===== config.mk =====
export PLATFORM = ihp-sg13g2
export DESIGN_NAME = instruction_fetch_sequencer
export DESIGN_NICKNAME = d
export VERILOG_FILES = /design/src/rtl/instruction_fetch_sequencer.sv
export SDC_FILE = /design/constraint.sdc
export NUM_CORES = 1
export LEC_CHECK = 0
export BUFFER_PORTS_ARGS = -buffer_cell sg13g2_buf_4
export CAP_MARGIN = 20
export CORE_MARGIN = 20
export CORE_UTILIZATION = 61
export DETAILED_ROUTE_END_ITERATION = 10
export GPL_TIMING_DRIVEN = 0
export PLACE_DENSITY = 0.85
export SLEW_MARGIN = 25
export SYNTH_ARGS = -nofsm -noshare
export SYNTH_HDL_FRONTEND = slang
export SYNTH_SLANG_ARGS = --single-unit

===== constraint.sdc =====
create_clock -name clock -period 2.1 [get_ports clock]
set_input_delay 0 -clock clock [delete_from_list [all_inputs] [get_ports clock]]
set_output_delay 0 -clock clock [all_outputs]
set_load 0.03 [all_outputs]

===== src/rtl/instruction_fetch_sequencer.sv =====
// Instruction fetch sequencer: owns the program counter, runs one memory read
// handshake per fetch, strobes the IR load (active low) on the ready cycle and
// raises a sticky fault when memory fails to answer within WAIT_LIMIT cycles.
module instruction_fetch_sequencer #(
  parameter int                    ADDR_WIDTH = 16,
  parameter logic [ADDR_WIDTH-1:0] RESET_PC   = '0,
  parameter int                    WAIT_LIMIT = 15
) (
  input  logic                  clock,
  input  logic                  notReset,
  input  logic                  fetchReq,
  input  logic                  pcLoad,
  input  logic [ADDR_WIDTH-1:0] pcIn,
  input  logic                  memReady,
  output logic [ADDR_WIDTH-1:0] memAddr,
  output logic                  memRead,
  output logic                  irNotLoad,
  output logic [ADDR_WIDTH-1:0] pcOut,
  output logic                  busy,
  output logic                  fetched,
  output logic                  fault
);

  typedef enum logic [1:0] {S_IDLE, S_REQ, S_FAULT} state_t;

  // Last REQ cycle before timeout; wait counter fits WAIT_LIMIT up to 255.
  localparam logic [7:0] LIMIT_M1 = 8'(WAIT_LIMIT - 1);

  state_t                r_state;
  logic [ADDR_WIDTH-1:0] r_pc;
  logic [ADDR_WIDTH-1:0] r_memAddr;
  logic                  r_memRead;
  logic                  r_fetched;
  logic                  r_fault;
  logic [7:0]            r_waitCnt;

  logic                  w_load;
  logic                  w_timeout;

  // IR load fires in the same cycle memory reports ready; reset masks it so
  // a ready arriving alongside reset never loads the IR.
  always_comb begin
    w_load    = notReset && (r_state == S_REQ) && memReady;
    w_timeout = (r_state == S_REQ) && !memReady && (r_waitCnt == LIMIT_M1);
  end

  // Fetch FSM with registered handshake outputs; ready wins over timeout.
  always_ff @(posedge clock) begin
    if (!notReset) begin
      r_state   <= S_IDLE;
      r_pc      <= RESET_PC;
      r_memAddr <= RESET_PC;
      r_memRead <= 1'b0;
      r_fetched <= 1'b0;
      r_fault   <= 1'b0;
      r_waitCnt <= '0;
    end else begin
      case (r_state)
        S_IDLE: begin
          r_fetched <= 1'b0;
          if (pcLoad) r_pc <= pcIn;
          if (fetchReq) begin
            // A jump in the same cycle as the fetch request fetches the target.
            r_state   <= S_REQ;
            r_memRead <= 1'b1;
            r_waitCnt <= '0;
            r_memAddr <= pcLoad ? pcIn : r_pc;
          end
        end
        S_REQ: begin
          if (memReady) begin
            r_pc      <= r_pc + 1'b1;
            r_memRead <= 1'b0;
            r_fetched <= 1'b1;
            r_state   <= S_IDLE;
          end else begin
            r_waitCnt <= r_waitCnt + 8'd1;
            if (w_timeout) begin
              r_state   <= S_FAULT;
              r_fault   <= 1'b1;
              r_memRead <= 1'b0;
            end
          end
        end
        S_FAULT: begin
          r_fetched <= 1'b0;
          r_memRead <= 1'b0;
        end
        default: r_state <= S_IDLE;
      endcase
    end
  end

  // Output mapping.
  always_comb begin
    memAddr   = r_memAddr;
    memRead   = r_memRead;
    irNotLoad = ~w_load;
    pcOut     = r_pc;
    busy      = (r_state == S_REQ);
    fetched   = r_fetched;
    fault     = r_fault;
  end

endmodule


===== ihp-sg13g2_excerpts/config.mk =====
# Excerpt of ihp-sg13g2/config.mk
# The design's config.mk overrides what is set with ?=.
export DONT_USE_CELLS += \
sg13g2_lgcp_1 \
sg13g2_sighold \
sg13g2_slgcp_1 \
sg13g2_dfrbp_2
export IO_PLACER_V ?= Metal2
export IO_PLACER_H ?= Metal3
export MIN_ROUTING_LAYER    ?= Metal2
export MAX_ROUTING_LAYER    ?= Metal5

===== ihp-sg13g2_excerpts/tech.lef =====
# Excerpt of ihp-sg13g2/lef/sg13g2_tech.lef
LAYER Metal1
  TYPE ROUTING ;
  DIRECTION HORIZONTAL ;
  PITCH 0.42 ;
  WIDTH 0.16 ;
END Metal1
LAYER Metal2
  TYPE ROUTING ;
  DIRECTION VERTICAL ;
  PITCH 0.48 ;
  WIDTH 0.20 ;
END Metal2
LAYER Metal3
  TYPE ROUTING ;
  DIRECTION HORIZONTAL ;
  PITCH 0.42 ;
  WIDTH 0.20 ;
END Metal3
LAYER Metal4
  TYPE ROUTING ;
  DIRECTION VERTICAL ;
  PITCH 0.48 ;
  WIDTH 0.20 ;
END Metal4
LAYER Metal5
  TYPE ROUTING ;
  DIRECTION HORIZONTAL ;
  PITCH 0.42 ;
  WIDTH 0.20 ;
END Metal5
# Excerpt of ihp-sg13g2/lef/sg13g2_stdcell.lef
SITE CoreSite
  CLASS CORE ;
  SIZE 0.48 BY 3.78 ;
END CoreSite

===== ihp-sg13g2_excerpts/setRC.tcl =====
# Excerpt of ihp-sg13g2/setRC.tcl
# Resistance in kohm and capacitance in pF, per um of wire. Final timing uses extracted values instead.
set_layer_rc -layer Metal2 -resistance 2.53519E-03 -capacitance 1.69121E-04
set_layer_rc -layer Metal3 -resistance 1.54329E-03 -capacitance 1.82832E-04
set_layer_rc -layer Metal4 -resistance 6.31424E-04 -capacitance 1.66454E-04
set_layer_rc -layer Metal5 -resistance 6.84051E-04 -capacitance 8.57431E-05
set_wire_rc -signal -resistance 2.07259E-03 -capacitance 1.73072E-04
set_wire_rc -clock -resistance 2.48603E-03 -capacitance 1.44812E-04

===== ihp-sg13g2_excerpts/cells.lib =====
/* Excerpt of the cell library that the flow read, with its values unchanged. Cells: for some kinds
   of gate, the type with the most instances after synthesis (run 1). Some cells of the worst setup
   path after layout (run 1) are included. Delay tables are given for some arcs of that path. The
   other tables are samples, cut to their first index points. Everything else is left out. */
/* ihp-sg13g2/lib/sg13g2_stdcell_typ_1p20V_25C.lib */
library (sg13g2_stdcell_typ_1p20V_25C) {
  delay_model : table_lookup;
  capacitive_load_unit (1,pf);
  leakage_power_unit : "1pW";
  time_unit : "1ns";
  voltage_unit : "1V";
  nom_temperature : 25;
  nom_voltage : 1.2;
  operating_conditions (sg13g2_stdcell_typ_1p20V_25C) {
    process : 1;
    temperature : 25;
    voltage : 1.2;
  }
  power_lut_template (POWER_7x7ds1) {
    variable_1 : input_transition_time;
    variable_2 : total_output_net_capacitance;
  }
  lu_table_template (TIMING_DELAY_7x7ds1) {
    variable_1 : input_net_transition;
    variable_2 : total_output_net_capacitance;
  }
  power_lut_template (passive_POWER_7x1ds1) {
    variable_1 : input_transition_time;
  }
  cell (sg13g2_a21oi_1) {
    area : 9.072;
    cell_leakage_power : 114.477;
    pin (Y) {
      direction : "output";
      function : "!((A1*A2)+B1)";
    }
    pin (A1) {
      direction : "input";
      capacitance : 0.00301392;
    }
    pin (A2) {
      direction : "input";
      capacitance : 0.00304949;
    }
    pin (B1) {
      direction : "input";
      capacitance : 0.00287829;
    }
  }
  cell (sg13g2_buf_1) {
    area : 7.2576;
    pin (X) {
      direction : "output";
      function : "A";
      timing () {
        related_pin : "A";
        timing_sense : positive_unate;
        timing_type : combinational;
        cell_rise (TIMING_DELAY_7x7ds1) {
          index_1 ("0.0186, 0.0966, 0.174, 0.3294, 0.6408, 1.263, 2.5074");
          index_2 ("0.001, 0.0234, 0.039, 0.0648, 0.108, 0.18, 0.3");
          values ( \
            "0.0497009, 0.115315, 0.158891, 0.230819, 0.350969, 0.551218, 0.884669", \
            "0.0829743, 0.149228, 0.192875, 0.26469, 0.385024, 0.585176, 0.91895", \
            "0.103788, 0.170779, 0.214343, 0.286279, 0.406452, 0.606907, 0.940268", \
            "0.132908, 0.202704, 0.246186, 0.317797, 0.437829, 0.63809, 0.971759", \
            "0.172056, 0.249008, 0.292117, 0.363637, 0.483223, 0.683356, 1.01661", \
            "0.224761, 0.315172, 0.358203, 0.429152, 0.5489, 0.747993, 1.08054", \
            "0.295565, 0.406667, 0.45348, 0.525325, 0.64542, 0.845755, 1.1786" \
          );
        }
      }
    }
    pin (A) {
      direction : "input";
      capacitance : 0.00226339;
    }
  }
  cell (sg13g2_dfrbpq_1) {
    area : 48.9888;
    cell_leakage_power : 510.516;
    pin (Q) {
      direction : "output";
      function : "IQ";
      timing () {
        related_pin : "CLK";
        timing_sense : non_unate;
        timing_type : rising_edge;
        cell_fall (TIMING_DELAY_7x7ds1) {
          index_1 ("0.0186, 0.0966, 0.174, 0.3294, 0.6408, 1.263, 2.5074");
          index_2 ("0.001, 0.0234, 0.039, 0.0648, 0.108, 0.18, 0.3");
          values ( \
            "0.154285, 0.209118, 0.243731, 0.300859, 0.396453, 0.555453, 0.820278", \
            "0.191894, 0.246853, 0.281603, 0.338701, 0.434144, 0.593605, 0.857955", \
            "0.217177, 0.272107, 0.306819, 0.363899, 0.459339, 0.618299, 0.883161", \
            "0.253708, 0.308658, 0.343414, 0.400468, 0.495945, 0.654813, 0.919667", \
            "0.304544, 0.359502, 0.394272, 0.451322, 0.546755, 0.705678, 0.97054", \
            "0.373717, 0.428682, 0.463415, 0.520528, 0.615938, 0.774976, 1.03977", \
            "0.460282, 0.51517, 0.549932, 0.607023, 0.702482, 0.861511, 1.12629" \
          );
        }
      }
    }
    pin (CLK) {
      direction : "input";
      capacitance : 0.00276968;
      internal_power () {
        rise_power (passive_POWER_7x1ds1) {
          index_1 ("0.0186, 0.0966, 0.174");
          values ( \
            "0.0110468, 0.0106605, 0.0106869" \
          );
        }
      }
    }
    pin (D) {
      direction : "input";
      capacitance : 0.00141962;
    }
    pin (RESET_B) {
      direction : "input";
      capacitance : 0.00508666;
    }
    ff (IQ,IQN) {
      clear : "RESET_B'";
      clocked_on : "CLK";
      next_state : "D";
    }
  }
  cell (sg13g2_nor2_1) {
    area : 7.2576;
    cell_leakage_power : 82.9235;
    pin (Y) {
      direction : "output";
      function : "!(A+B)";
      timing () {
        related_pin : "B";
        timing_sense : negative_unate;
        timing_type : combinational;
        cell_rise (TIMING_DELAY_7x7ds1) {
          index_1 ("0.0186, 0.0966, 0.174, 0.3294, 0.6408, 1.263, 2.5074");
          index_2 ("0.001, 0.0234, 0.039, 0.0648, 0.108, 0.18, 0.3");
          values ( \
            "0.0354437, 0.167884, 0.257977, 0.406183, 0.654438, 1.06774, 1.75696", \
            "0.0583183, 0.203188, 0.293381, 0.442158, 0.690831, 1.10461, 1.79402", \
            "0.0706742, 0.236449, 0.327929, 0.476635, 0.725244, 1.14, 1.82824", \
            "0.0875366, 0.294866, 0.395804, 0.54924, 0.798443, 1.21217, 1.90141", \
            "0.110238, 0.382659, 0.507416, 0.682432, 0.944948, 1.36212, 2.05097", \
            "0.139966, 0.503209, 0.664244, 0.885028, 1.19355, 1.64636, 2.34522", \
            "0.178398, 0.659607, 0.878351, 1.16965, 1.5666, 2.11326, 2.89652" \
          );
        }
      }
      internal_power () {
        related_pin : "B";
        rise_power (POWER_7x7ds1) {
          index_1 ("0.0186, 0.0966");
          index_2 ("0.001, 0.0234, 0.039");
          values ( \
            "0.00214703, 0.00254861, 0.00255102", \
            "0.00206685, 0.00230515, 0.00233929" \
          );
        }
      }
    }
    pin (A) {
      direction : "input";
      capacitance : 0.00304068;
    }
    pin (B) {
      direction : "input";
      capacitance : 0.00291906;
    }
  }
  cell (sg13g2_o21ai_1) {
    area : 9.072;
    cell_leakage_power : 126.64;
    pin (Y) {
      direction : "output";
      function : "!((A1+A2)*B1)";
    }
    pin (A1) {
      direction : "input";
      capacitance : 0.00337155;
    }
    pin (A2) {
      direction : "input";
      capacitance : 0.0033406;
    }
    pin (B1) {
      direction : "input";
      capacitance : 0.00320963;
    }
  }
}

# [Word-level counts from Yosys, hierarchy flattened]
# Index checks and enable logic that the tools add are counted.
[totals] register_bits=45 input_bits=21 output_inout_bits=37
[op_classes] addsub=2 n_eq_ne=7 muxes=16 bitwise_logic=3 n_reduce_logical=17
[ops] op="$mux W16" n=2
[ops] op="$pmux W16 S2" n=1
[ops] op="$add A16 B1 Y16 const B" n=1
[ops] op="$mux W8" n=2
[ops] op="$pmux W8 S2" n=1
[ops] op="$reduce_and A3 Y1" n=4
[ops] op="$add A8 B1 Y8 const B" n=1
[ops] op="$eq A8 B4 Y1 const B" n=1
[ops] op="$mux W2" n=3
[ops] op="$ne A2 B2 Y1 const B" n=3
[ops] op="$pmux W2 S3" n=1
[ops] op="$reduce_and A2 Y1" n=3
[ops] op="$logic_and A1 B1 Y1" n=4
[ops] op="$mux W1" n=4
[ops] op="$reduce_bool A2 Y1" n=2
[ops] op="$ne A3 B2 Y1 const B" n=1
[ops] op="$not A1 Y1" n=3
[ops] op="$pmux W1 S3" n=1
[ops] op="$reduce_bool A3 Y1" n=1
[ops] op="$eq A2 B1 Y1 const B" n=1
[ops] op="$eq A2 B2 Y1 const B" n=1
[ops] op="$logic_not A2 Y1" n=1
[ops] op="$pmux W1 S2" n=1
[ops] op="$reduce_or A2 Y1" n=1
[ops] op="$logic_not A1 Y1" n=1

# [Logic depth before layout (Yosys ltp)]
# Gate-level depths: netlist (run 1).
[logic_depth] ltp_word=6 depth_mapped=7

# [Worst setup path before layout (run 1)]
# OpenSTA, ideal clock, no wires.
[synth_timing] kind="reg-to-reg" from="register r_pc[4] (netlist: pcOut[4])" to="register r_pc[11] (netlist: pcOut[11])" setup_time_ns=0.139 t_arrival_ns=1.099 required_time_ns=1.961 path_slack_ns=0.862 path_stages_with_launch=5 period_less_slack_ns=1.238 path_cell_list="dfrbpq_1 -> nand3_1 -> nor4_2 -> mux2_1 -> a221oi_1"
[synth_between] elab_chain_cells=3
[synth_rtl] item="start: declaration" line="30" text="logic [ADDR_WIDTH-1:0] r_pc;"
[synth_rtl] item="start signal: assignment" line="61" text="if (pcLoad) r_pc <= pcIn;"
[synth_rtl] item="start signal: assignment" line="72" text="r_pc <= r_pc + 1'b1;"
[synth_rtl] item="$add A16 B1 Y16" line="72"
[synth_rtl] item="$mux W16" line="71" text="if (memReady) begin"
[synth_rtl] item="$pmux W16 S2" line="58" text="case (r_state)"
# Every way passes these cells. The select of a mux whose other input is x is not followed.
# A chain may end at the register's enable or synchronous reset.

# [Worst setup path after layout (run 1)]
[layout_timing] from="register r_state[1]" to="register r_memAddr[9] (netlist: memAddr[9])"
[layout_between] elab_chain_cells=2
[layout_rtl] item="start: declaration" line="29" text="state_t r_state;"
[layout_rtl] item="start signal: assignment" line="50" text="r_state <= S_IDLE;"
[layout_rtl] item="start signal: assignment" line="64" text="r_state <= S_REQ;"
[layout_rtl] item="start signal: assignment" line="75" text="r_state <= S_IDLE;"
[layout_rtl] item="$logic_not A2 Y1" line="58"
[layout_rtl] item="$reduce_and A2 Y1 (no line)"
[layout_rtl] item="end signal: assignment" line="67" text="r_memAddr <= pcLoad ? pcIn : r_pc;"
[layout_rtl] item="end: declaration" line="31" text="logic [ADDR_WIDTH-1:0] r_memAddr;"
# Every way passes these cells.

# [Use of the excerpt's cells after synthesis (run 1)]
[synth_cells_by_type] cell="dfrbpq_1" n=45 area_um2=2204.5
[synth_cells_by_type] cell="nor2_1" n=45 area_um2=326.6
[synth_cells_by_type] cell="o21ai_1" n=33 area_um2=299.4
[synth_cells_by_type] cell="a21oi_1" n=32 area_um2=290.3
[synth_cells_by_type] cell="buf_1" n=12 area_um2=87.1
[synth_cells_by_type] cell="other types (30)" n=168 area_um2=1781.6
[synth_cells_by_type] cell="all cells" n=335 area_um2=4989.4

# [Slew, load and delay along the final worst setup path (run 1)]
# Loads are pin plus wire capacitance. Wire resistance can move a delay away from a plain table lookup.
[layout_launch] kind="reg-to-reg" launch_clk_at_ns=0.2260
[layout_arcs] cell="dfrbpq_1" arc="CLK to Q" edges="rise to fall" wire_delay_in_ns=0.0000 in_slew_ns=0.0449 fanout=1 output_load_pF=0.0064 arc_delay_ns=0.1801
[layout_arcs] cell="buf_4" arc="A to X" edges="fall to fall" wire_delay_in_ns=0.0001 in_slew_ns=0.0288 fanout=8 output_load_pF=0.0452 arc_delay_ns=0.0970
[layout_arcs] cell="nor2_1" arc="B to Y" edges="fall to rise" wire_delay_in_ns=0.0017 in_slew_ns=0.0484 fanout=3 output_load_pF=0.0124 arc_delay_ns=0.1142
[layout_arcs] cell="buf_2" arc="A to X" edges="rise to rise" wire_delay_in_ns=0.0001 in_slew_ns=0.1212 fanout=3 output_load_pF=0.0250 arc_delay_ns=0.1384
[layout_arcs] cell="buf_1" arc="A to X" edges="rise to rise" wire_delay_in_ns=0.0006 in_slew_ns=0.0630 fanout=8 output_load_pF=0.0623 arc_delay_ns=0.2422
[layout_arcs] cell="buf_2" arc="A to X" edges="rise to rise" wire_delay_in_ns=0.0016 in_slew_ns=0.2576 fanout=3 output_load_pF=0.0128 arc_delay_ns=0.1559
[layout_arcs] cell="buf_1" arc="A to X" edges="rise to rise" wire_delay_in_ns=0.0001 in_slew_ns=0.0458 fanout=8 output_load_pF=0.0394 arc_delay_ns=0.1715
[layout_arcs] cell="a21oi_1" arc="A2 to Y" edges="rise to fall" wire_delay_in_ns=0.0004 in_slew_ns=0.1658 fanout=1 output_load_pF=0.0040 arc_delay_ns=0.1048
[layout_arcs] cell="nor3_1" arc="B to Y" edges="fall to rise" wire_delay_in_ns=0.0000 in_slew_ns=0.0684 fanout=1 output_load_pF=0.0032 arc_delay_ns=0.1073
[layout_path_end] t_arrival_ns=1.5420 required_time_ns=2.1927 path_slack_ns=0.6507

==> results of run 1 <==
[path summary, 6_finish.rpt]
| check | slack (ns) | endpoint | startpoint |
|---|---|---|---|
| min | 0.009 | pcOut[14] | pcIn[14] |
| max reg2reg | 0.65 | memAddr[9] | r_state[1] |
| max | 0.65 | memAddr[9] | r_state[1] |
| min reg2reg | 0.30 | fault | fault |
[cell type report]
| type | instances | area share [%] |
|---|---|---|
| Multi-Input combinational cell | 245 | 38.22 |
| Buffer | 23 | 3.068 |
| Timing Repair Buffer | 79 | 15.37 |
| Clock inverter | 3 | 0.2533 |
| Clock buffer | 9 | 2.026 |
| Inverter | 21 | 1.801 |
| Sequential cell | 45 | 34.20 |
| Tie cell | 45 | 5.066 |
[worst max-delay path, cell delays in order (launching register included)]
cell,delay (ns)
dfrbpq_1,0.18
buf_4,0.10
nor2_1,0.11
buf_2,0.14
buf_1,0.24
buf_2,0.16
buf_1,0.17
a21oi_1,0.10
nor3_1,0.11
[cell usage after synthesis, types with 2 or more instances]
cell type / n
and3_1: 2
a21o_1: 3
a221oi_1: 9
nor2b_1: 3
nor2_1: 45
mux2_1: 12
nor3_1: 31
and4_1: 3
nand2b_1: 6
o21ai_1: 33
buf_1: 12
and2_1: 4
inv_1: 20
dfrbpq_1: 45
buf_2: 9
buf_4: 2
nor4_1: 5
nor4_2: 5
nand4_1: 10
nand2_1: 17
or2_1: 3
nand3_1: 6
xnor2_1: 4
a22oi_1: 4
a21oi_1: 32
[layer usage]
layer / global-route usage [%] / vias to the layer above / part of all wire [%]
Metal5: 0 / - / 0.53
Metal4: 1.130 / 9 / 7.1
Metal3: 16.09 / 149 / 46
Metal2: 23.81 / 1314 / 47
Metal1: - / 1446 / -
[metrics by stage]
stage,util [%],hold WS [ns],cells
after global placement,77.84,0.2318,434
after floorplan,-,0.1457,379
after global routing,82.17,0.02222,470
after CTS,81.96,0.004120,469
final,82.17,0.009259,470
after detailed placement,79.88,0.2433,456
[flip-flops by register name (all words and copies together), names as in the netlist]
register	flops
r_state	2
fetched	1
memRead	1
r_waitCnt	8
memAddr	16
fault	1
pcOut	16
[report_power, final]
part	switching (uW)	internal, uW
combinational	204	145
sequential	41.3	1220
clock	202	162
[what timing repair did]
action                                 in CTS  in global routing
hold buffers                                1                  1
endpoints found under the hold margin       1                  1
setup buffers                               0                  0
[cells in the final DEF, fill, tap and decap left out, types with 2 or more instances in the layout]
| cell | synthesis | layout |
|---|---|---|
| a21o_1 | 3 | 3 |
| a21oi_1 | 32 | 32 |
| a221oi_1 | 9 | 9 |
| a22oi_1 | 4 | 4 |
| and2_1 | 4 | 4 |
| and3_1 | 2 | 2 |
| and4_1 | 3 | 3 |
| buf_1 | 12 | 34 |
| buf_2 | 9 | 9 |
| buf_4 | 2 | 66 |
| dfrbpq_1 | 45 | 45 |
| dlygate4sd3_1 | 0 | 2 |
| inv_1 | 20 | 23 |
| mux2_1 | 12 | 12 |
| nand2_1 | 17 | 17 |
| nand2b_1 | 6 | 6 |
| nand3_1 | 6 | 6 |
| nand4_1 | 10 | 10 |
| nor2_1 | 45 | 45 |
| nor2b_1 | 3 | 3 |
| nor3_1 | 31 | 31 |
| nor4_1 | 5 | 5 |
| nor4_2 | 5 | 5 |
| o21ai_1 | 33 | 33 |
| or2_1 | 3 | 3 |
| tiehi | 1 | 45 |
| xnor2_1 | 4 | 4 |
[logic make-up after synthesis]
logic type | count (synthesis) | synth area share (%)
AND/OR/NAND/NOR | 145 | 26.80
AO/OA/AOI/OAI | 82 | 16.36
flip-flops | 45 | 44.18
buffers and inverters | 44 | 6.291
multiplexers | 13 | 4.764
XOR/XNOR | 5 | 1.455
other | 1 | 0.1455
==> impl_summary.md, run 1 <==
Status
The flow ran to the end, and the final reports show no timing, DRC or antenna violations.

Floorplanning
Once the floorplan was initialized, standard cells occupied 63.60% of the core. The number of rows in the core area is 23. The core area is around 8000 um2. The number of top-level design ports is 58.

The die outline area is 17010 um2. The count of inserted tapcells is 0. From left edge to right edge, the die measures about 130 um. The chip height is approximately 130 um.

Pwr
Dividing total power by cell area gives a power density of 306.9 nW/um2. The overall power after layout is about 2000 uW. The maximum vdd ir drop is approximately 3500 uV. The leakage power summed over all cells is 0.1272 uW.

STA
Derived from the worst setup path, the maximum achievable clock frequency is about 700 MHz. The share of the clock period used by the worst path after layout is 69.01%. The final critical path time including I/O delays and setup is 1.449 ns. The final total negative setup slack is 0 ns. The clock skew after layout is slightly above 0.006 ns. The final worst-path setup slack is 0.6507 ns. The worst slew slack as a fraction of its limit is 85.89%.

The worst-margin pin slew is 0.3538 ns. The final hold violation count was 0. Setup repair after global routing left no endpoint under its margin. Setup violations remaining at the end of the flow were counted as 0. The final max-slew violation count is 0.

The max-fanout violation count was 0.

Layout
The sequential standard cell area is 2205 um2. Counting the fill cells in the layout gives 330. The footprint of the multi-input gates is 2464 um2.

The area overhead of the layout relative to synthesis is 29.20%. The number of diodes added for antenna fixing is 0. The fraction of layout cells with a size suffix above 1 is a little under a fifth. In the final design database the tool counted 490 nets. Once layout is done, the placed cells without fillers occupy 6447 um2.

Job
The number of max-cap violations is 0.

Setup path
The logic depth of the worst register-to-register path is 8. The data arrival time of the critical path is 1.54 ns. The worst setup path is captured at a flip-flop. The worst setup path is of the flip-flop to flip-flop kind. Of all nets on the critical path, the largest fanout is 8. The worst setup path is launched from a flip-flop.

At the worst endpoint, the required time is 2.19 ns.

Route
The detailed router finished its first iteration with 181 violations. The number of design rule violations left after detail routing is 0. Summed over all layers, the routed wires come to 12.49 mm. The detail route stage leaves a number of antenna-violating nets equal to 0. The first detailed-routing pass took 4 iterations. The average routed wire per standard cell is 26.57 um. Wire segments on Metal4 add up to about 880 um in the final route. The routed length on Metal2 is 5.823 mm. Detailed routing inserted a total of 2918 vias.

After detailed routing, the Metal3 layer carries roughly 5.7 mm of wire. Dividing the detail-routed via count by the number of cells gives 6.209.

GRT
The via count of the first global-routing pass is 2947. The initial antenna violation count was 0. Global routing finished with a remaining overflow of 0. Entering global routing, the biggest net connects 9 pins. The first-pass GRT wire length is 19.25 mm.

Global routing used 9.980% of the available tracks across all layers.

Clocking
TritonCTS built the clock tree. The H-tree was split into 3 levels. The library cell used as clock root buffer is buf_4.

The number of buffers added by the clock tree synthesis step is 9. The number of resized instances in the post-cts repair step is 0. CTS saw 45 sinks.

Counting along the longest clock path gives a buffer depth of 2. The clock latency on the worst-skew pair is 0.23 ns. The clock input transition at the sequential cells of the worst setup and hold paths is approximately 0.050 ns.

Min path
The min-delay analysis places its worst path in the category input port to flip-flop. Along the worst hold path, the cell count comes to 3.

Placed design
The count of buffers added on input and output ports is 55. Once detailed placement completed, the half-perimeter wirelength came to ~9.8 mm. After detailed placement, the total cell area comes to around 6300 um2. At the end of routability-driven placement, the weighted congestion stood at 0.5394. OpenSTA, run right after detailed placement, puts the worst setup slack at 0.6839 ns.

Yosys
The register area share after synthesis is 44.18%. By area the synthesized netlist is led by dfrbpq_1 (44%), nor2_1 (6.5%), o21ai_1 (6.0%). The dominant cell type by area after synthesis is dfrbpq_1. In this run the cell area of the synthesized design comes to 4990 um2. The dominant register cell in the synthesized netlist is dfrbpq_1. Synthesis inferred 45 register bits.

The total of warnings raised by yosys is 1. Counting distinct cell types in the post-synthesis netlist gives 35. The number of instances in the synthesized netlist is 335. After synthesis, the mean cell area works out to 14.89 um2. The share of the synthesized area in the top cell type is 44.18%.
Power figures use the tool's default switching activity.
==> inputs of run 2 (changes only) <==
--- a/config.mk
+++ b/config.mk
@@ -8,10 +8,10 @@
 export BUFFER_PORTS_ARGS = -buffer_cell sg13g2_buf_4
 export CAP_MARGIN = 20
 export CORE_MARGIN = 20
-export CORE_UTILIZATION = 61
+export CORE_UTILIZATION = 56
 export DETAILED_ROUTE_END_ITERATION = 10
 export GPL_TIMING_DRIVEN = 0
-export PLACE_DENSITY = 0.85
+export PLACE_DENSITY = 0.79
 export SLEW_MARGIN = 25
 export SYNTH_ARGS = -nofsm -noshare
 export SYNTH_HDL_FRONTEND = slang
==> constraint.sdc (replaced) <==
create_clock -name clock -period 1.5 [get_ports clock]
set_input_delay 0 -clock clock [delete_from_list [all_inputs] [get_ports clock]]
set_output_delay 0 -clock clock [all_outputs]
set_load 0.03 [all_outputs]
==> impl_summary.md, run 2 (synthesis results as in run 1) <==
Clocking
The TritonCTS clock tree is done. The TritonCTS sink count is 45. The total setup buffers inserted after CTS is 0.

The longest clock path from root to sink contains 2 buffers. The clock latency on the worst-skew pair is 0.23 ns. The number of H-tree levels is 3. After clock tree synthesis, the clock-pin slew on the worst setup and hold paths is 0.05 ns. The number of buffers added by the clock tree synthesis step is 9. The cell sitting at the root of the clock tree is a buf_4.

Layout
The footprint of the multi-input gates is 2464 um2. For this run, the number of standard cells in the final layout without fillers is between 400 and 500. The fraction of layout cells with a size suffix above 1 is 18.34%. In the final layout, flip-flops and latches occupy 2205 um2. Leaving out fill and tap cells, the most frequent cells in the layout are buf_4 (66), nor2_1 (45), dfrbpq_1 (45), tiehi (45). The area overhead of the layout relative to synthesis is 28.91%. The final layout net count is 489. The number of diodes added for antenna fixing is 0.

Leaving out fill and tap cells, the most frequent cell in the layout is buf_4. The filler cells instantiated in the layout total 434.

GRT
The via count of the first global-routing pass is 2875. The initial antenna violation count came to 0. Global routing used 9.793% of the available tracks. The first global-routing pass estimated 19.37 mm of wire. The total congestion overflow is 0. The maximum number of pins on one net before global-route repair is 9.

Placed design
During placement, the flow inserted port buffers numbering between 50 and 60. The detailed placement HPWL is 10.19 mm. The congestion estimate from routability-driven global placement came to ~0.5.

The cell count after placement is around 460.

Setup path
The worst setup path is captured at a primary output. The critical path is of the flip-flop to primary output type. The element type at the critical path start is a flip-flop.

At the worst endpoint, the arrival time is between 1 and 1.5 ns. The endpoint required time on the critical path is 1.50 ns. The critical-path maximum fanout is 8.

Route
After the first detailed-routing iteration, the DRC count stood at 295. The routed design has 12.55 mm of wire. The detailed-routing iteration count for the pre-antenna-repair pass is 5. The number of design rule violations left after detail routing is 0.

The number of vias per cell after detailed routing is 6.292. Once detail routing completed, the nets flagged for antenna violations numbered 0. Wire segments on Metal4 add up to around 930 um in the final route. After detailed routing, the average wire length per cell comes to 26.77 um. The routed length on Metal2 is 6.066 mm. The total number of vias is 2951. The routed length on Metal3 is 5.538 mm. Signal routing reaches up to Metal5.

Floorplanning
The count of inserted tapcells is 0. The region available for standard cell placement spans 8535 um2. The floorplan die width is 134.4 um. The chip height is 134.4 um. The number of top-level design ports is 58. The initial utilization of the core area, before any placement, comes to between 50% and 60%.

The initialized floorplan defines 24 standard-cell rows. The floorplan step defined a die boundary enclosing approximately 18000 um2.

STA
The max-fanout violation count was 0. The worst slew slack as a fraction of its limit is 86.61%. For the pin with the worst max-slew slack, the measured transition is 0.3359 ns. The worst path needs 1.420 ns of the cycle, external delays included. Summed over all failing endpoints, the final setup total negative slack is 0 ns. The final max-slew violation count is 0. Setup repair after global routing left no endpoint under its margin. The final hold violation count is 0. On the final layout, the worst hold slack is between 0.02 and 0.03 ns. The share of the clock period used by the worst path after layout is 94.64%.

Setup violations remaining at the end of the flow were counted as 0. Timing would allow up to 704.5 MHz. The clock skew after layout is 0.01055 ns.

Min path
The min-delay analysis places its worst path in the category input port to flip-flop.

Pwr
Across the VDD grid, the largest voltage drop is 3906 uV. The power per standard cell area is 430.7 nW/um2. For this design the static power due to leakage is ~0.16 uW.

Job
The tool flagged a number of max-cap violations equal to 0.

Status
The run finished with clean final reports.
-- run 2: changes by cell type in the layout (fill, tap and decap cells not counted), sizes merged --
cell	before	now
dlygate4sd3	2	1
-- run 2: routing by layer --
metal   track usage, %  up-vias
Metal2           25.01     1336
Metal4          0.3717        4
Metal5               0        -
Metal3           15.09      171
Metal1               -     1440
-- run 2: final cells by class --
class | count | area share (%)
Sequential cell | 45 | 34.27
Clock inverter | 3 | 0.2539
Clock buffer | 9 | 2.031
Inverter | 21 | 1.805
Timing Repair Buffer | 78 | 15.18
Tie cell | 45 | 5.078
Multi-Input combinational cell | 245 | 38.31
Buffer | 23 | 3.075
-- run 2: worst max-delay path, cell delays in order (launching register included) --
cell      delay [ns]
dfrbpq_1        0.18
buf_4           0.10
nand2b_1        0.14
buf_4           0.12
buf_1           0.19
nor2_1          0.25
nand2_1         0.10
buf_4           0.11
-- run 2: metrics by stage --
stage | power [uW] | utilization [%] | worst slack, ns | cell area (um2)
after floorplan | 2053 | - | 0.2622 | 5309
after global placement | 2246 | 71.56 | 0.2135 | 6107
after detailed placement | 2274 | 73.43 | 0.05729 | 6267
after CTS | 2772 | 75.15 | 0.08097 | 6414
after global routing | 2869 | 75.36 | 0.01597 | 6432
final | 2770 | 75.36 | 0.08045 | 6432
-- run 2: worst paths after layout --
kind / from / end / slack [ns] / cells after the start
min reg2reg: memAddr[13] / memAddr[13] / 0.29 / 2
max reg2reg: pcOut[0] / pcOut[11] / 0.16 / 6
min: pcIn[14] / pcOut[14] / 0.03 / 3
max: r_state[1] / irNotLoad / 0.08 / 7
-- run 2: timing repair --
action / 4_1_cts / 5_1_grt
endpoints found under the hold margin: 0 / 1
resized for setup: 0 / 1
hold buffers: 0 / 1
endpoints found under the setup margin: 0 / 3
-- run 2: power by group --
| group | total (uW) | internal, uW | switching (uW) |
|---|---|---|---|
| clock network | 508 | 227 | 281 |
| logic | 492 | 202 | 290 |
| registers | 1770 | 1710 | 56.4 |
| total | 2770 | 2140 | 627 |
==> inputs of run 3 (changes only) <==
--- a/config.mk
+++ b/config.mk
@@ -11,7 +11,7 @@
 export CORE_UTILIZATION = 56
 export DETAILED_ROUTE_END_ITERATION = 10
 export GPL_TIMING_DRIVEN = 0
-export PLACE_DENSITY = 0.79
+export PLACE_DENSITY_LB_ADDON = 0.15
 export SLEW_MARGIN = 25
 export SYNTH_ARGS = -nofsm -noshare
 export SYNTH_HDL_FRONTEND = slang
==> impl_summary.md, run 3 (synthesis results as in run 1) <==
Status
The run finished with clean final reports.

STA
The clock skew after layout is between 0.007 and 0.008 ns. Setup repair after global routing left no endpoint under its margin. Timing would allow up to 733.9 MHz. The final hold violation count is 0. The max-fanout violation count came to 0. The final max-slew violation count came to 0. Subtracting the final worst setup slack from the clock period gives 1.363 ns.

The worst slew slack as a fraction of its limit is 87.57%. At the pin with the least slew margin, the transition time is 0.3116 ns. In the final timing run, aggregate negative setup slack is 0 ns.

The number of setup violations in the final report is 0. The share of the clock period used by the worst path after layout is 90.83%.

Route
In the detailed route, the total length drawn on Metal3 is 5.421 mm. The first detailed-routing pass ran for 4 iterations. For this block, the via count after detailed routing is 2941. The number of design rule violations left after detail routing is 0. The routed length on Metal2 is 6.139 mm. The total detailed-routing wirelength is 12.72 mm. In the routed layout, each cell is associated on average with a via count of around 6.3. The detailed router finished its first iteration with 234 violations. Once detail routing completed, the nets flagged for antenna violations numbered 0. Wire segments on Metal4 add up to around 1.1 mm in the final route. After detailed routing, the average wire length per cell comes to 27.05 um.

Setup path
The critical path's slowest cell is dfrbpq_1. In this run the number of cells on the critical path is 8. The reg-to-reg critical path endpoint is memAddr[6].

The largest single stage delay on the critical path is between 0.15 and 0.2 ns. The worst setup path is launched from a flip-flop. The type of destination of the critical path is a flip-flop. The data arrival time of the critical path is 1.44 ns. At the worst endpoint, the required time is about 1.6 ns. The setup path with the least slack is of type flip-flop to flip-flop. The number of buffer and inverter instances along the worst setup path is 5. The logic depth of the worst register-to-register path is 8. On the critical path the largest part of the delay comes from buffers and inverters. The most numerous cell type found on the critical path is buf_2. Walking the worst path, the cells encountered are buf_4 > nor2_1 > buf_2 > buf_2 > buf_2 > buf_1 > a21oi_1 > nor3_1.

The worst reg-to-reg setup slack is 0.14 ns. The worst flop-to-flop path startpoint is r_state[1]. In this run the worst path has a maximum fanout of 8.

Layout
In the final layout, the share of cells above drive strength 1 is 18.30%. In the layout the commonest cells are buf_4 (66), nor2_1 (45), dfrbpq_1 (45), tiehi (45). The library cell used most frequently in the layout, excluding fill and tap cells, is buf_4. The number of standard cells in the final layout excluding fillers is 470. The number of diodes added for antenna fixing is 0.

After the last flow step, the layout net total stands at 490. Compared with the post-synthesis result, the final layout area differs by 29.24%.

Job
The number of max-cap violations is 0.

Min path
The path class of the tightest hold or removal check is input port to flip-flop. In this run the most critical hold path is launched from pcIn[14]. The capture endpoint of the worst hold path is pcOut[14]. The number of cells traversed by the worst hold path is 3.

Pwr
The register share of total power is 64.0%. The overall power after layout is 2767 uW. In this run, the clock network consumes 18.1% of the power. The power per standard cell area is 429.1 nW/um2. In this run switching power makes up 22.49% of total power. For this design the static power due to leakage is 0.1688 uW. The worst-case IR drop observed on VDD is 5104 uV. The part of the power in combinational logic is 17.9%. Cell internal power was estimated by the tool at roughly 2100 uW.

The total net switching power is 622.3 uW.

Placed design
The cell count after placement is 456. In this run the tool buffered the top-level ports with 55 buffer cells. The wire-length estimate of the detail-placed layout is 10.10 mm. The final weighted congestion in routability-driven placement is 0.5079.

Floorplanning
Measured along the x axis, the die boundary spans 134.4 um. The floorplan step defined a die boundary enclosing 18060 um2. The count of inserted tapcells is 0. The core area is ~8500 um2. The initial core utilization is 58.46%. The die is approximately 130 um tall. The floorplan has 24 rows.

During I/O placement, the number of pins put on the boundary was between 50 and 60.

GRT
The Metal2 track demand over resource in global routing is between 20% and 30%. The first global-routing pass estimated 19.48 mm of wire. The global-route total usage across every layer is 9.856%.

The initial antenna violation count was 0. The total congestion overflow is 0. The maximum number of pins on one net before global-route repair is 9. Metal2 is the most crowded layer.

Global routing consumed, on the Metal3 layer, ~15% of the routing resources. The global routing usage on Metal4 is 0.5311%. The via count of the first global-routing pass came to 2906.

Clocking
Counting every sink on the clock net gives 45. In this run, CTS created clock tree buffers numbering 9. The library cell used as clock root buffer is buf_4. The H-tree generated during clock tree synthesis spans 3 levels. The clock input transition at the sequential cells of the worst setup and hold paths is 0.05 ns. TritonCTS built the clock tree.

No sink is reached through more buffers than the 2 on the longest clock path. The total setup buffers inserted after CTS is 0. The later pin in the worst-skew pair is clocked with a latency of 0.23 ns.
run 3: area by class of cell:
class	count	area [um2]
Multi-Input combinational cell	245	2464
Clock buffer	9	130.6
Clock inverter	3	16.33
Fill cell	402	2087
Timing Repair Buffer	79	992.5
Inverter	21	116.1
Tie cell	45	326.6
Buffer	23	197.8
Sequential cell	45	2205
run 3: what timing repair did:
item,in CTS,in global routing
endpoints found under the setup margin,0,4
hold buffers,1,1
resized for setup,0,1
hold endpoints to repair,1,1
run 3: layer usage:
| metal | part of all wire, % | up-vias |
|---|---|---|
| Metal5 | 0.38 | - |
| Metal1 | - | 1449 |
| Metal2 | 48 | 1318 |
| Metal3 | 43 | 170 |
| Metal4 | 8.7 | 4 |
run 3: worst min-delay path: cells and delay by family:
kind	cells	cell delay, ns
buffers and inverters	1	0.06
AND/OR/NAND/NOR	1	0.05
AO/OA/AOI/OAI	1	0.10
run 3: how the worst max path moves through the flow:
stage	start	to	slack [ns]
3_3_place_gp	pcOut[4]	pcOut[11]	0.23
2_1_floorplan	pcOut[4]	pcOut[11]	0.26
3_5_place_dp	pcLoad	pcOut[1]	0.02
6_report	r_state[1]	memAddr[6]	0.14
5_1_grt	r_state[1]	memAddr[6]	0.02
4_1_cts	r_state[1]	memAddr[6]	0.08
run 3: per-stage QoR:
stage | hold WS, ns | utilization, % | worst slack [ns] | cell area [um2]
4_1_cts | 0.001134 | 75.34 | 0.07568 | 6430
6_report | 0.01578 | 75.55 | 0.1375 | 6448
2_1_floorplan | 0.1457 | - | 0.2622 | 5309
3_5_place_dp | 0.2437 | 73.43 | 0.01551 | 6267
5_1_grt | 0.02471 | 75.55 | 0.02441 | 6448
3_3_place_gp | 0.2316 | 71.56 | 0.2278 | 6107
run 3: power by group through the flow:
stage | combinational [uW] | clock (uW) | sequential (uW)
floorplan | 208 | 0 | 1850
global placement | 452 | 0 | 1790
detailed placement | 484 | 0 | 1790
CTS | 490 | 509 | 1770
global route | 536 | 553 | 1770
finish | 496 | 501 | 1770
